--- config.mk ---
export PLATFORM = ihp-sg13g2
export DESIGN_NAME = vga_sync_gen
export DESIGN_NICKNAME = d
export VERILOG_FILES = /design/src/rtl/vga_sync_gen.sv
export SDC_FILE = /design/constraint.sdc
export NUM_CORES = 1
export LEC_CHECK = 0
export ABC_AREA = 1
export BUFFER_PORTS_ARGS = -buffer_cell sg13g2_buf_2
export CORE_MARGIN = 22
export CORE_UTILIZATION = 35
export CTS_BUF_LIST = sg13g2_buf_2
export DETAILED_ROUTE_END_ITERATION = 16
export PLACE_DENSITY = 0.66
export SLEW_MARGIN = 20
export SYNTH_ARGS = -nofsm -noshare
export SYNTH_HDL_FRONTEND = slang
export SYNTH_SLANG_ARGS = --single-unit
--- constraint.sdc ---
create_clock -name clk_25MHz -period 1.22 [get_ports clk_25MHz]
set_input_delay 0.244 -clock clk_25MHz [delete_from_list [all_inputs] [get_ports clk_25MHz]]
set_output_delay 0.244 -clock clk_25MHz [all_outputs]
set_load 0.02 [all_outputs]
--- src/rtl/vga_sync_gen.sv ---
// 640x480@60 sync/colour stage: decodes pixel counts into per-axis timing states and
// drives hsync/vsync/blank-gated RGB through a 2-stage pipeline aligned to the framebuffer read.
module vga_sync_gen #(
  parameter int H_ACTIVE = 640,
  parameter int H_FP     = 16,
  parameter int H_SYNC   = 96,
  parameter int H_BP     = 48,
  parameter int V_ACTIVE = 480,
  parameter int V_FP     = 10,
  parameter int V_SYNC   = 2,
  parameter int V_BP     = 33,
  parameter bit SYNC_POL = 1'b0
) (
  input  logic        clk_25MHz,
  input  logic        rst,
  input  logic [15:0] H_Count_Value,
  input  logic [15:0] V_Count_Value,
  input  logic [11:0] pixel_rgb,
  output logic [9:0]  pixel_x,
  output logic [9:0]  pixel_y,
  output logic        frame_start,
  output logic [1:0]  h_state,
  output logic [1:0]  v_state,
  output logic        hsync,
  output logic        vsync,
  output logic        video_on,
  output logic [3:0]  vga_r,
  output logic [3:0]  vga_g,
  output logic [3:0]  vga_b
);

  typedef enum logic [1:0] {
    ST_ACTIVE = 2'd0,
    ST_FP     = 2'd1,
    ST_SYNC   = 2'd2,
    ST_BP     = 2'd3
  } axis_state_t;

  localparam logic [15:0] H_FP_START   = 16'(H_ACTIVE);
  localparam logic [15:0] H_SYNC_START = 16'(H_ACTIVE + H_FP);
  localparam logic [15:0] H_BP_START   = 16'(H_ACTIVE + H_FP + H_SYNC);
  localparam logic [15:0] H_TOTAL      = 16'(H_ACTIVE + H_FP + H_SYNC + H_BP);
  localparam logic [15:0] V_FP_START   = 16'(V_ACTIVE);
  localparam logic [15:0] V_SYNC_START = 16'(V_ACTIVE + V_FP);
  localparam logic [15:0] V_BP_START   = 16'(V_ACTIVE + V_FP + V_SYNC);
  localparam logic [15:0] V_TOTAL      = 16'(V_ACTIVE + V_FP + V_SYNC + V_BP);

  // Counts past the total park the axis in BP, which also keeps it blanked and sync-inactive.
  function automatic axis_state_t decode(input logic [15:0] c, input logic [15:0] fp_start,
                                         input logic [15:0] sync_start,
                                         input logic [15:0] bp_start,
                                         input logic [15:0] total);
    if (c >= total)           return ST_BP;
    else if (c < fp_start)    return ST_ACTIVE;
    else if (c < sync_start)  return ST_FP;
    else if (c < bp_start)    return ST_SYNC;
    else                      return ST_BP;
  endfunction

  axis_state_t h_nx, v_nx, h_st, v_st;
  logic        s1_on, s1_hs, s1_vs;

  always_comb begin
    h_nx = decode(H_Count_Value, H_FP_START, H_SYNC_START, H_BP_START, H_TOTAL);
    v_nx = decode(V_Count_Value, V_FP_START, V_SYNC_START, V_BP_START, V_TOTAL);
  end

  always_ff @(posedge clk_25MHz or posedge rst) begin
    if (rst) begin
      h_st        <= ST_ACTIVE;
      v_st        <= ST_ACTIVE;
      pixel_x     <= '0;
      pixel_y     <= '0;
      frame_start <= 1'b0;
      s1_on       <= 1'b0;
      s1_hs       <= 1'b0;
      s1_vs       <= 1'b0;
    end else begin
      h_st        <= h_nx;
      v_st        <= v_nx;
      pixel_x     <= (h_nx == ST_ACTIVE) ? H_Count_Value[9:0] : 10'd0;
      pixel_y     <= (v_nx == ST_ACTIVE) ? V_Count_Value[9:0] : 10'd0;
      frame_start <= (H_Count_Value == 16'd0) && (V_Count_Value == 16'd0);
      s1_on       <= (h_nx == ST_ACTIVE) && (v_nx == ST_ACTIVE);
      s1_hs       <= (h_nx == ST_SYNC);
      s1_vs       <= (v_nx == ST_SYNC);
    end
  end

  // Stage 2 samples pixel_rgb, which the framebuffer returns for the stage-1 coordinates.
  always_ff @(posedge clk_25MHz or posedge rst) begin
    if (rst) begin
      video_on <= 1'b0;
      hsync    <= ~SYNC_POL;
      vsync    <= ~SYNC_POL;
      vga_r    <= '0;
      vga_g    <= '0;
      vga_b    <= '0;
    end else begin
      video_on <= s1_on;
      hsync    <= s1_hs ? SYNC_POL : ~SYNC_POL;
      vsync    <= s1_vs ? SYNC_POL : ~SYNC_POL;
      {vga_r, vga_g, vga_b} <= s1_on ? pixel_rgb : 12'h000;
    end
  end

  assign h_state = h_st;
  assign v_state = v_st;

endmodule

# [Word level (Yosys, flattened, before mapping)]
# Index checks and enable logic that the tools add are counted.
[classes] magnitude_cmp=8 eq_ne=2 mux=13 n_reduce_logical=6
[ops] operator="$lt A16 B10 Y1 const B" count=3
[ops] operator="$lt A16 B9 Y1 const B" count=3
[ops] operator="$ge A16 B10 Y1 const B" count=2
[ops] operator="$logic_not A16 Y1" count=2
[ops] operator="$mux W10" count=2
[ops] operator="$mux W12" count=1
[ops] operator="$mux W2" count=6
[ops] operator="$eq A2 B2 Y1 const B" count=2
[ops] operator="$logic_not A2 Y1" count=2
[ops] operator="$mux W1" count=4
[ops] operator="$logic_and A1 B1 Y1" count=2
[totals] ff_bits=43 in_bits=46 output_inout_bits=40 elab_cells=43

# [Depth between registers and ports, before layout]
# Gate-level depths: netlist of the first run.
[logic_depth] depth_word=7 mapped_depth=6 depth_no_buf=6

# [Worst setup path before layout of the first run]
# No wires, ideal clock.
[synth_path] path_type="input -> register" start="input port H_Count_Value[11]" end="register pixel_x[0]" setup_ps=118 t_arrival_ps=710 required_ps=1102 slack_ps=392 stages=6 n_path_buf=1 path_cell_list="nor2_1 > nand3_1 > nor2b_2 > nand2b_2 > buf_8 > nor2_2"
[synth_between] elab_chain_cells=7 elab_cells_between_ends=10 classes_between="order compare (4); mux (5); reduce/logical (1)"
[synth_lines] item="start: declaration" line="16" text="input logic [15:0] H_Count_Value,"
[synth_lines] item="$lt A16 B10 Y1" line="56" text="else if (c < bp_start) return ST_SYNC;"
[synth_lines] item="$mux W1" line="56"
[synth_lines] item="$mux W2" line="55" text="else if (c < sync_start) return ST_FP;"
[synth_lines] item="$mux W2" line="54" text="else if (c < fp_start) return ST_ACTIVE;"
[synth_lines] item="$mux W2 (*)" line="53" text="if (c >= total) return ST_BP;"
[synth_lines] item="$logic_not A2 Y1 (*)" line="81" text="pixel_x <= (h_nx == ST_ACTIVE) ? H_Count_Value[9:0] : 10'd0;"
[synth_lines] item="$mux W10 (*)" line="81"
[synth_lines] item="end signal: assignment" line="81"
[synth_lines] item="end: declaration" line="19" text="output logic [9:0] pixel_x,"
# Mark *: on every way between the ends. The rest lies on a longest branch, timed or not.

# [Worst setup path after layout of the first run]
[layout_path] start="input port H_Count_Value[12]" end="register pixel_x[2]"
# Same word-level chain as after synthesis.

==> results of run 1 <==
-- power by group --
group | switching [mW] | internal [mW]
Sequential | 0.000443 | 1.83
Combinational | 0.0578 | 0.0610
Clock | 0.289 | 0.160
Total | 0.347 | 2.05
-- cell usage after synthesis (all sizes together) --
| cell | number | area [sq um] |
|---|---|---|
| nor3 | 6 | 54.4 |
| nand2b | 3 | 32.7 |
| nand3 | 10 | 90.7 |
| nor2 | 27 | 232 |
| dfrbpq | 42 | 2060 |
| tielo | 1 | 7.26 |
| inv | 35 | 191 |
| nor2b | 10 | 102 |
| buf | 4 | 52.6 |
| nand2 | 20 | 145 |
-- through the flow --
stage                     area, sq um  std cells  total power [mW]  hold WS, ns  utilization
after global routing             3890        264              2.47       0.0880        0.468
after CTS                        3890        264              2.42        0.105        0.468
after global placement           3780        249              1.98        0.184        0.454
final                            3890        264              2.40        0.121        0.468
after floorplan                  2960        158              1.91        0.184            -
after detailed placement         3780        249              1.98        0.184        0.454
-- state kept, by name, summed over array words and instances (netlist names) --
signal	flops
pixel_x	10
pixel_y	9
vga_b	4
vga_g	4
vga_r	4
h_state	2
v_state	2
frame_start	1
hsync	1
s1_hs	1
s1_on	1
s1_vs	1
video_on	1
vsync	1
-- routing by layer --
metal,vias up,GRT usage,share of wire,wire [um]
Metal5,-,0,0,0
Metal3,4,0.0646,0.40,2520
Metal4,0,0,0.0016,10
Metal2,447,0.133,0.59,3710
Metal1,699,-,-,-
-- cell usage in the layout (no fill, tap or decap) --
cell type  instances
buf_1              6
buf_2             97
buf_8              1
dfrbpq_1          42
inv_1             41
nand2_1           20
nand2b_1           2
nand2b_2           1
nand3_1           10
nor2_1            17
nor2_2            10
nor2b_1            7
nor2b_2            3
nor3_1             6
tielo              1
-- final timing paths --
| kind | cells past startpoint | from | endpoint |
|---|---|---|---|
| min reg2reg | 0 | s1_vs | vsync |
| max | 7 | H_Count_Value[12] | pixel_x[2] |
| min in group asynchronous | 2 | rst | vga_r[3] |
| min | 2 | H_Count_Value[9] | pixel_x[8] |
| max reg2reg | 3 | s1_on | vga_r[0] |
| max in group asynchronous | 4 | rst | pixel_x[7] |
-- cells by family after synthesis --
family                 Yosys count
other                            1
and+or+nand+nor                 76
buffers and inverters           39
DFF                             42
-- cell type report --
type / instances / area (sq um) / share of cell area
inverter: 35 / 191 / 0.0490
multi-input combinational: 76 / 657 / 0.169
sequential: 42 / 2060 / 0.529
timing repair buffer: 95 / 865 / 0.222
clock buffer: 9 / 81.6 / 0.0210
clock inverter: 6 / 32.7 / 0.00839
tie: 1 / 7.26 / 0.00186
==> results by group, run 1 <==
Synth
  – XOR/XNOR Fraction of Synth Area: 0
  – Simple-Gate Fraction of Synth Area: 0.222
  – Complex-gate fraction of the synthesized area: 0
  – Synthesized instance count: approximately 160
  – Mux cell area share after synthesis: 0
  – Mapped Area: 2960 sq um
  – Synth warn: 1
  – Yosys cell types: 15
  – Mean post-synth cell area: ~19 sq um
  – Post-synth net total: 204
  – Sequential element share of the synthesized area: 0.694
  – Yosys reg bits: 42
  – Main combinational cell family by area after synthesis: simple AND/OR/NAND/NOR gates

Cells and area
  – Synthesis-to-finish area growth: 31.3%
  – Share of layout cells above drive strength 1: 0.424
  – Final Net Count: roughly 310
  – FILL cells: ~520
  – N_diodes: 0

Worst hold path
  – Hold Path Class: primary input to flop

Clocking
  – CTS Hold Buffers Added: 0
  – Max H-tree Level: 3
  – Clock Pin Slew Worst Setup and Hold Paths: around 0.06 ns
  – # clock sinks: between 40 and 50
  – Max Buffers Root-to-Sink: 2
  – Clock latency on the worst-skew pair: around 0.25 ns
  – CTS tree: built
  – Post-CTS sizing: 0
  – TritonCTS Buffers: 9
  – Post-CTS setup buffers: 0
  – CTS Root Cell: buf_2

Timing
  – Max-fanout violation count: 0
  – Max-slew violations: 0
  – Worst relative slew slack: 0.921
  – Final setup viols: 0
  – Setup_tns: 0 ns
  – RSZ-0062 raised after global routing: false
  – Max Fclk: 1230 MHz
  – Slew @ Worst Pin: 0.198 ns
  – Period utilization: 0.667
  – Post-route minimum period: slightly above 0.8 ns
  – Worst Skew: 0.00495 ns
  – Post-route setup slack: 0.407 ns
  – Final hold vios: 0

Flow run
  – Number of max-cap violations: 0

Drt
  – Final ANT Viol Nets: 0
  – First-pass detailed-route iteration total: 4
  – Drt wl/cell: 23.7 um
  – Final wirelength: about 6.2 mm
  – Initial drt markers: 35
  – # DRC: 0
  – Via count: between 1k and 1.5k
  – Via/cell ratio: 4.36

Global routing
  – Tot GR Track Use: 0.0472
  – GRT Residual Overflow: 0
  – First-pass GRT wire length: 8.65 mm
  – Initial antenna violation count: 0
  – Largest net degree at the start of global routing: 9
  – Vias in the first global route: 1160

Worst setup path
  – Crit-path leading delay family: simple AND/OR/NAND/NOR gates
  – CP Max Fanout: 7
  – Worst endpoint required time: 1.36 ns
  – Kind of critical path: primary input to flop
  – FF-to-FF setup slack: 0.57 ns
  – Arr. time, crit path: 0.95 ns
  – Critical-path cell list: buf_2, nor2_1, nand3_1, nor2b_2, nand2b_2, buf_2, nor2b_2
  – Max incr delay on CP: 0.18 ns
  – Startpoint type of the worst setup path: primary input
  – Slowest cell on crit path: nand3_1
  – CP Capture Type: flop
  – Buf+Inv Stages, Crit Path: 2

Die
  – Die H: 136 um
  – Well Taps: 0
  – Cell row count: 24
  – Ports: 86
  – Initial core utilization: 0.356
  – Core area: 8320 sq um
  – Die area: 18500 sq um
  – Die Wd: 136 um

Power and ir drop
  – IR drop worst, VDD: approximately 3.1 mV
  – P_leak: 292 nW
  – Power Density: 616 nW/um^2

Place
  – Place WS: 0.141 ns
  – HPWL Detailed: 5.22 mm
  – RD Place Congestion: between 0.5 and 0.6
  – Input/output buffers: 84

Outcome
  – Status: complete, no violations
(Power assumes the default switching activity.)
==> inputs of run 2 (changes only) <==
- ABC_AREA: 1 -> 0
- PLACE_DENSITY: 0.66 -> unset
- clock period: 1.22 -> 0.8 ns (I/O delays scaled with it)
==> results by group, run 2 <==
Place
  – Post-DP Area: 3850 sq um (+2.0%)
  – Placed insts: 231 (-7.2%)
  – RD Place Congestion: 0.567 (+7.1%)
  – HPWL Detailed: 5.22 mm (-0.12%)
  – Input/output buffers: 84 (unchanged)

Clocking
  – Clock Pin Slew Worst Setup and Hold Paths: 0.07 ns (about the same)
  – CTS tree: built
  – Post-CTS sizing: 0 (unchanged)
  – Post-CTS setup buffers: 0 (unchanged)
  – # clock sinks: 42 (unchanged)
  – Max Buffers Root-to-Sink: 2 (unchanged)
  – TritonCTS Buffers: 9 (unchanged)
  – CTS Hold Buffers Added: 0 (unchanged)
  – Clock latency on the worst-skew pair: 0.25 ns (about the same)
  – Max H-tree Level: 3 (unchanged)
  – CTS Root Cell: buf_2

Timing
  – RSZ-0062 raised after global routing: false
  – Setup_tns: 0 ns (unchanged)
  – Period utilization: 0.900
  – Max Fclk: 1390 MHz
  – Worst Skew: 0.00645 ns (+0.00150 ns)
  – Max-fanout violation count: 0 (unchanged)
  – Post-route minimum period: slightly above 0.7 ns
  – Final setup viols: 0 (unchanged)
  – Worst relative slew slack: 0.929 (+0.00795)
  – Slew @ Worst Pin: 0.178 ns (-0.0199 ns)
  – Max-slew violations: 0 (unchanged)
  – Final hold vios: 0 (unchanged)
  – Min Hold Slack: 0.0489 ns (-0.0725 ns)

Synth
  – Post-synth net total: 163 (-20%)
  – Synthesized instance count: 117 (-26%)
  – Cell taking the most area after synthesis: dfrbpq_1
  – Synth area leaders: dfrbpq_1 74%, and2_1 11%, nor3_1 1.6%, nor4_1 1.6%, nor4_2 1.6%
  – Count leader, synth: dfrbpq_1
  – Sequential element share of the synthesized area: 0.739 (+0.0452)
  – Synth warn: 1 (unchanged)
  – Most frequent cells after synthesis: 42 x dfrbpq_1, 34 x and2_1, 5 x nor3_1
  – Mean post-synth cell area: 23.8 sq um (+27%)
  – Synth top area share: 0.739 (+0.0452)
  – Mapped Area: 2780 sq um (-6.1%)
  – Yosys reg bits: 42 (unchanged)
  – Yosys cell types: 20 (+5)
  – Dominant synthesized flop cell: dfrbpq_1

Worst hold path
  – Hold Path Class: primary input to flop
  – Hold EP: vga_b[3]
  – HP Start: pixel_rgb[3]
  – Hold depth: 2 (unchanged)

Cells and area
  – Most frequent cells in the layout: 98 x buf_2, 42 x dfrbpq_1, 34 x and2_1
  – Final Net Count: 288 (-5.9%)
  – Largest registers: pixel_x (10), pixel_y (9)
  – Share of layout cells above drive strength 1: 0.435 (+0.0107)
  – Cell area after layout: 3970 sq um (+2.0%)
  – Most flops, register: pixel_x
  – FILL cells: 444 (-15%)
  – Synthesis-to-finish area growth: 42.6%
  – Layout Cells excl Fill: 246 (-6.8%)
  – Max FFs per register: 10 (unchanged)
  – Most common library cell in the layout ignoring fill and taps: buf_2
  – N_diodes: 0 (unchanged)

Power and ir drop
  – Power Density: 923 nW/um^2 (+50%)
  – IR drop worst, VDD: 4.18 mV (+33%)
  – P_leak: 258 nW (-12%)
  – Power, Total: 3.66 mW (+53%)

Worst setup path
  – Worst R2R End: vga_g[2]
  – R2r startpoint: s1_on
  – CP Max Fanout: 1 (-6)
  – CP Capture Type: output pin
  – Kind of critical path: flop to output pin
  – Reg2Reg Depth: 2 (-1)
  – Startpoint type of the worst setup path: flop
  – Crit. Startpoint: vsync
  – Arr. time, crit path: 0.56 ns (-0.39 ns)
  – Worst endpoint required time: 0.64 ns (-0.72 ns)
  – FF-to-FF setup slack: 0.18 ns (-0.39 ns)

Drt
  – Initial drt markers: 24 (-31%)
  – Final wirelength: 6.02 mm (-3.7%)
  – Final ANT Viol Nets: 0 (unchanged)
  – Drt wl/cell: 24.5 um (+3.4%)
  – # DRC: 0 (unchanged)
  – Via/cell ratio: 4.53 (+4.0%)
  – Via count: 1114 (-3.1%)
  – First-pass detailed-route iteration total: 4 (unchanged)

Die
  – Die H: 133 um (-2.1%)
  – Cell row count: 23 (-4.2%)
  – Die area: 17700 sq um (-4.2%)
  – Die Wd: 133 um (-2.1%)
  – Initial core utilization: 0.361 (+0.00406)
  – Core area: 7720 sq um (-7.2%)
  – Ports: 86 (unchanged)
  – Well Taps: 0 (unchanged)

Global routing
  – First-pass GRT wire length: 8.67 mm (+0.16%)
  – Largest net degree at the start of global routing: 9 (unchanged)
  – GRT Residual Overflow: 0 (unchanged)
  – Vias in the first global route: 1247 (+7.5%)
  – GR peak layer: Metal2
  – Metal2 Track Usage GR: 0.112 (-0.0214)
  – GR Util Metal4: 0 (unchanged)
  – Initial antenna violation count: 0 (unchanged)
  – Tot GR Track Use: 0.0472 (+0.0000647)
  – Metal3 Use GR: 0.0808 (+0.0162)

Outcome
  – Status: complete, no violations

Flow run
  – Number of max-cap violations: 0 (unchanged)
[run 2: how the worst max path moves through the flow]
| stage | end | slack (ns) |
|---|---|---|
| global placement | frame_start | -0.12 |
| floorplan | pixel_x[0] | 0.02 |
| finish | vsync | 0.08 |
| global route | hsync | 0.01 |
| CTS | hsync | 0.06 |
| detailed placement | pixel_x[6] | -0.09 |
[run 2: area by class of cell]
cell class,instances,area [sq um],share of cell area
inverters,4,23.6,0.00594
flip-flops and latches,42,2060,0.519
multi-input cells,66,650,0.164
repair buffers,118,1120,0.281
clock inverters,6,32.7,0.00823
clock buffers,9,81.6,0.0206
tie cells,1,7.26,0.00183
[run 2: metal layers]
layer	vias up	routed length (um)
Metal5	-	0
Metal4	0	2
Metal2	440	3180
Metal3	2	2830
Metal1	672	-
[run 2: kinds of logic (layout without fill, tap and decap cells)]
logic type,count (synthesis),in the layout,share of synthesized area
AND/OR/NAND/NOR,63,63,0.224
flip-flops,42,42,0.739
buffers and inverters,8,137,0.0248
AO/OA/AOI/OAI,3,3,0.00978
other,1,1,0.00261
[run 2: critical path: stages (launching register included)]
cell and delay [ns]:
dfrbpq_1 0.19, inv_1 0.03, buf_2 0.09
[run 2: per-stage QoR]
step	setup slack, ns	util
6_report	0.0797	0.514
5_1_grt	0.0103	0.514
4_1_cts	0.0592	0.514
3_5_place_dp	-0.0896	0.499
3_3_place_gp	-0.123	0.499
2_1_floorplan	0.0164	-
[run 2: power by group]
part           switching [mW]  internal, mW
registers            0.000704          2.79
logic                  0.0854         0.108
clock network           0.433         0.244
total                   0.519          3.15
==> inputs of run 3 (changes only) <==
- CORE_ASPECT_RATIO: unset -> 0.6
==> results by group, run 3 (same netlist as run 2, synthesis figures left out) <==
Outcome
  – Status: complete, no violations

Die
  – Die area: 18000 sq um (+1.5%)
  – Initial core utilization: 0.357 (-0.00394)
  – Die H: 113 um (-15%)
  – Well Taps: 0 (unchanged)
  – Cell row count: 18 (-22%)
  – Core area: 7810 sq um (+1.1%)
  – Die Wd: 159 um (+19%)
  – Ports: 86 (unchanged)

Clocking
  – CTS Hold Buffers Added: 0 (unchanged)
  – Clock Pin Slew Worst Setup and Hold Paths: 0.07 ns (about the same)
  – CTS Root Cell: buf_2
  – Clock latency on the worst-skew pair: 0.25 ns (about the same)
  – Post-CTS sizing: 0 (unchanged)
  – TritonCTS Buffers: 9 (unchanged)
  – Max H-tree Level: 3 (unchanged)
  – Max Buffers Root-to-Sink: 2 (unchanged)
  – # clock sinks: 42 (unchanged)
  – Post-CTS setup buffers: 0 (unchanged)
  – CTS tree: built

Worst setup path
  – Arr. time, crit path: 0.55 ns (about the same)
  – Kind of critical path: flop to output pin
  – CP Max Fanout: 1 (unchanged)
  – CP Capture Type: output pin
  – Crit-path leading delay family: flip-flops
  – Slowest cell on crit path: dfrbpq_1
  – Critical-path cell list: inv_1, buf_2
  – Buf+Inv Stages, Crit Path: 2 (unchanged)
  – Worst endpoint required time: 0.64 ns (about the same)
  – Max incr delay on CP: 0.19 ns (about the same)
  – Startpoint type of the worst setup path: flop

Drt
  – Initial drt markers: 52 (+120%)
  – Final ANT Viol Nets: 0 (unchanged)
  – Final wirelength: 6.67 mm (+11%)
  – Via/cell ratio: 4.89 (+7.9%)
  – Via count: 1222 (+9.7%)
  – Drt wl/cell: 26.7 um (+9.0%)
  – # DRC: 0 (unchanged)
  – First-pass detailed-route iteration total: 4 (unchanged)

Power and ir drop
  – Net Switching: 0.524 mW (+1.0%)
  – Flop pwr share: 0.761 (about the same)
  – Sw frac: 0.143 (+0.00128)
  – Combinational Power Share: 0.054 (about the same)
  – Internal power: 3.14 mW (about the same)
  – Power Density: 914 nW/um^2 (-1.0%)
  – IR drop worst, VDD: 4.27 mV (+2.2%)
  – Clk network pwr share: 0.185 (about the same)
  – P_leak: 256 nW (-0.76%)

Global routing
  – Vias in the first global route: 1349 (+8.2%)
  – Initial antenna violation count: 0 (unchanged)
  – First-pass GRT wire length: 9.75 mm (+12%)
  – Largest net degree at the start of global routing: 9 (unchanged)
  – GRT Residual Overflow: 0 (unchanged)
  – Tot GR Track Use: 0.0523 (+0.00510)

Place
  – Input/output buffers: 84 (unchanged)
  – RD Place Congestion: 0.605 (+6.7%)
  – Post-DP Area: 3900 sq um (+1.2%)
  – HPWL Detailed: 5.65 mm (+8.4%)

Cells and area
  – Final Net Count: 292 (+1.4%)
  – Most flops, register: pixel_x
  – Cell area after layout: 4010 sq um (+1.1%)
  – Largest registers: pixel_x (10), pixel_y (9)
  – Most frequent cells in the layout: 98 x buf_2, 42 x dfrbpq_1, 34 x and2_1
  – Max FFs per register: 10 (unchanged)
  – Final cell utilization of the core: 0.514 (about the same)
  – N_diodes: 0 (unchanged)
  – Share of layout cells above drive strength 1: 0.432 (-0.00296)
  – Most common library cell in the layout ignoring fill and taps: buf_2
  – Synthesis-to-finish area growth: 44.2%

Timing
  – Post-route minimum period: 0.712 ns (-0.00826 ns)
  – Final hold vios: 0 (unchanged)
  – Max-slew violations: 0 (unchanged)
  – Max-fanout violation count: 0 (unchanged)
  – Worst Skew: 0.00539 ns (-0.00107 ns)
  – RSZ-0062 raised after global routing: false
  – Period utilization: 0.890 (-0.0103)
  – Final setup viols: 0 (unchanged)
  – Max Fclk: 1400 MHz (+1.2%)
  – Slew @ Worst Pin: 0.162 ns (-0.0162 ns)
  – Worst relative slew slack: 0.935 (+0.00648)

Flow run
  – Number of max-cap violations: 0 (unchanged)

Worst hold path
  – Hold Path Class: primary input to flop
[run 3: changes by cell type in the layout (fill, tap and decap cells not counted)]
cell | previous run | this run
buf_8 | 6 | 7
buf_1 | 23 | 26
[run 3: layout make-up]
class / count / area, sq um
Sequential cell: 42 / 2060
Clock buffer: 9 / 81.6
Clock inverter: 6 / 32.7
Inverter: 4 / 23.6
Timing Repair Buffer: 122 / 1160
Multi-Input combinational cell: 66 / 650
Fill cell: 473 / 3790
Tie cell: 1 / 7.26
[run 3: path summary, 6_finish.rpt]
path | startpoint | end | slack, ns | cells after the start
setup / recovery | hsync | hsync | 0.09 | 2
hold / removal | pixel_rgb[10] | vga_r[2] | 0.05 | 2
setup reg to reg | s1_on | vga_g[3] | 0.24 | 2
hold reg to reg | s1_hs | hsync | 0.20 | 0
max in group asynchronous | rst | pixel_x[0] | 0.42 | 3
min in group asynchronous | rst | vga_r[2] | 0.15 | 2
[run 3: power groups by stage]
stage	registers, mW	clock network (mW)	logic [mW]
2_1_floorplan	2.85	0	0.0428
6_report	2.79	0.678	0.198
4_1_cts	2.79	0.719	0.198
5_1_grt	2.78	0.779	0.216
3_3_place_gp	2.85	0	0.197
3_5_place_dp	2.85	0	0.198
[run 3: metal layers]
layer	up-vias	track usage	part of all wire	wire (um)
Metal5	-	0	0	0
Metal2	532	0.112	0.44	2970
Metal3	10	0.0988	0.55	3660
Metal4	0	0	0.0057	38
Metal1	680	-	-	-
[run 3: stage by stage]
stage	cells	TNS [ns]	setup slack [ns]	hold slack (ns)	total power [mW]
3_3_place_gp	235	-0.926	-0.0703	0.184	3.04
2_1_floorplan	117	0	0.0164	0.184	2.89
5_1_grt	250	0	0.0148	0.0101	3.78
4_1_cts	250	0	0.0591	0.0291	3.71
3_5_place_dp	235	-1.58	-0.0738	0.184	3.04
6_report	250	0	0.0880	0.0489	3.67
[run 3: worst reg2reg max path, delay by kind of cell (launching register included)]
kind	cells	stage delay (ns)
buffers and inverters	1	0.11
DFF	1	0.26
and+or+nand+nor	1	0.08
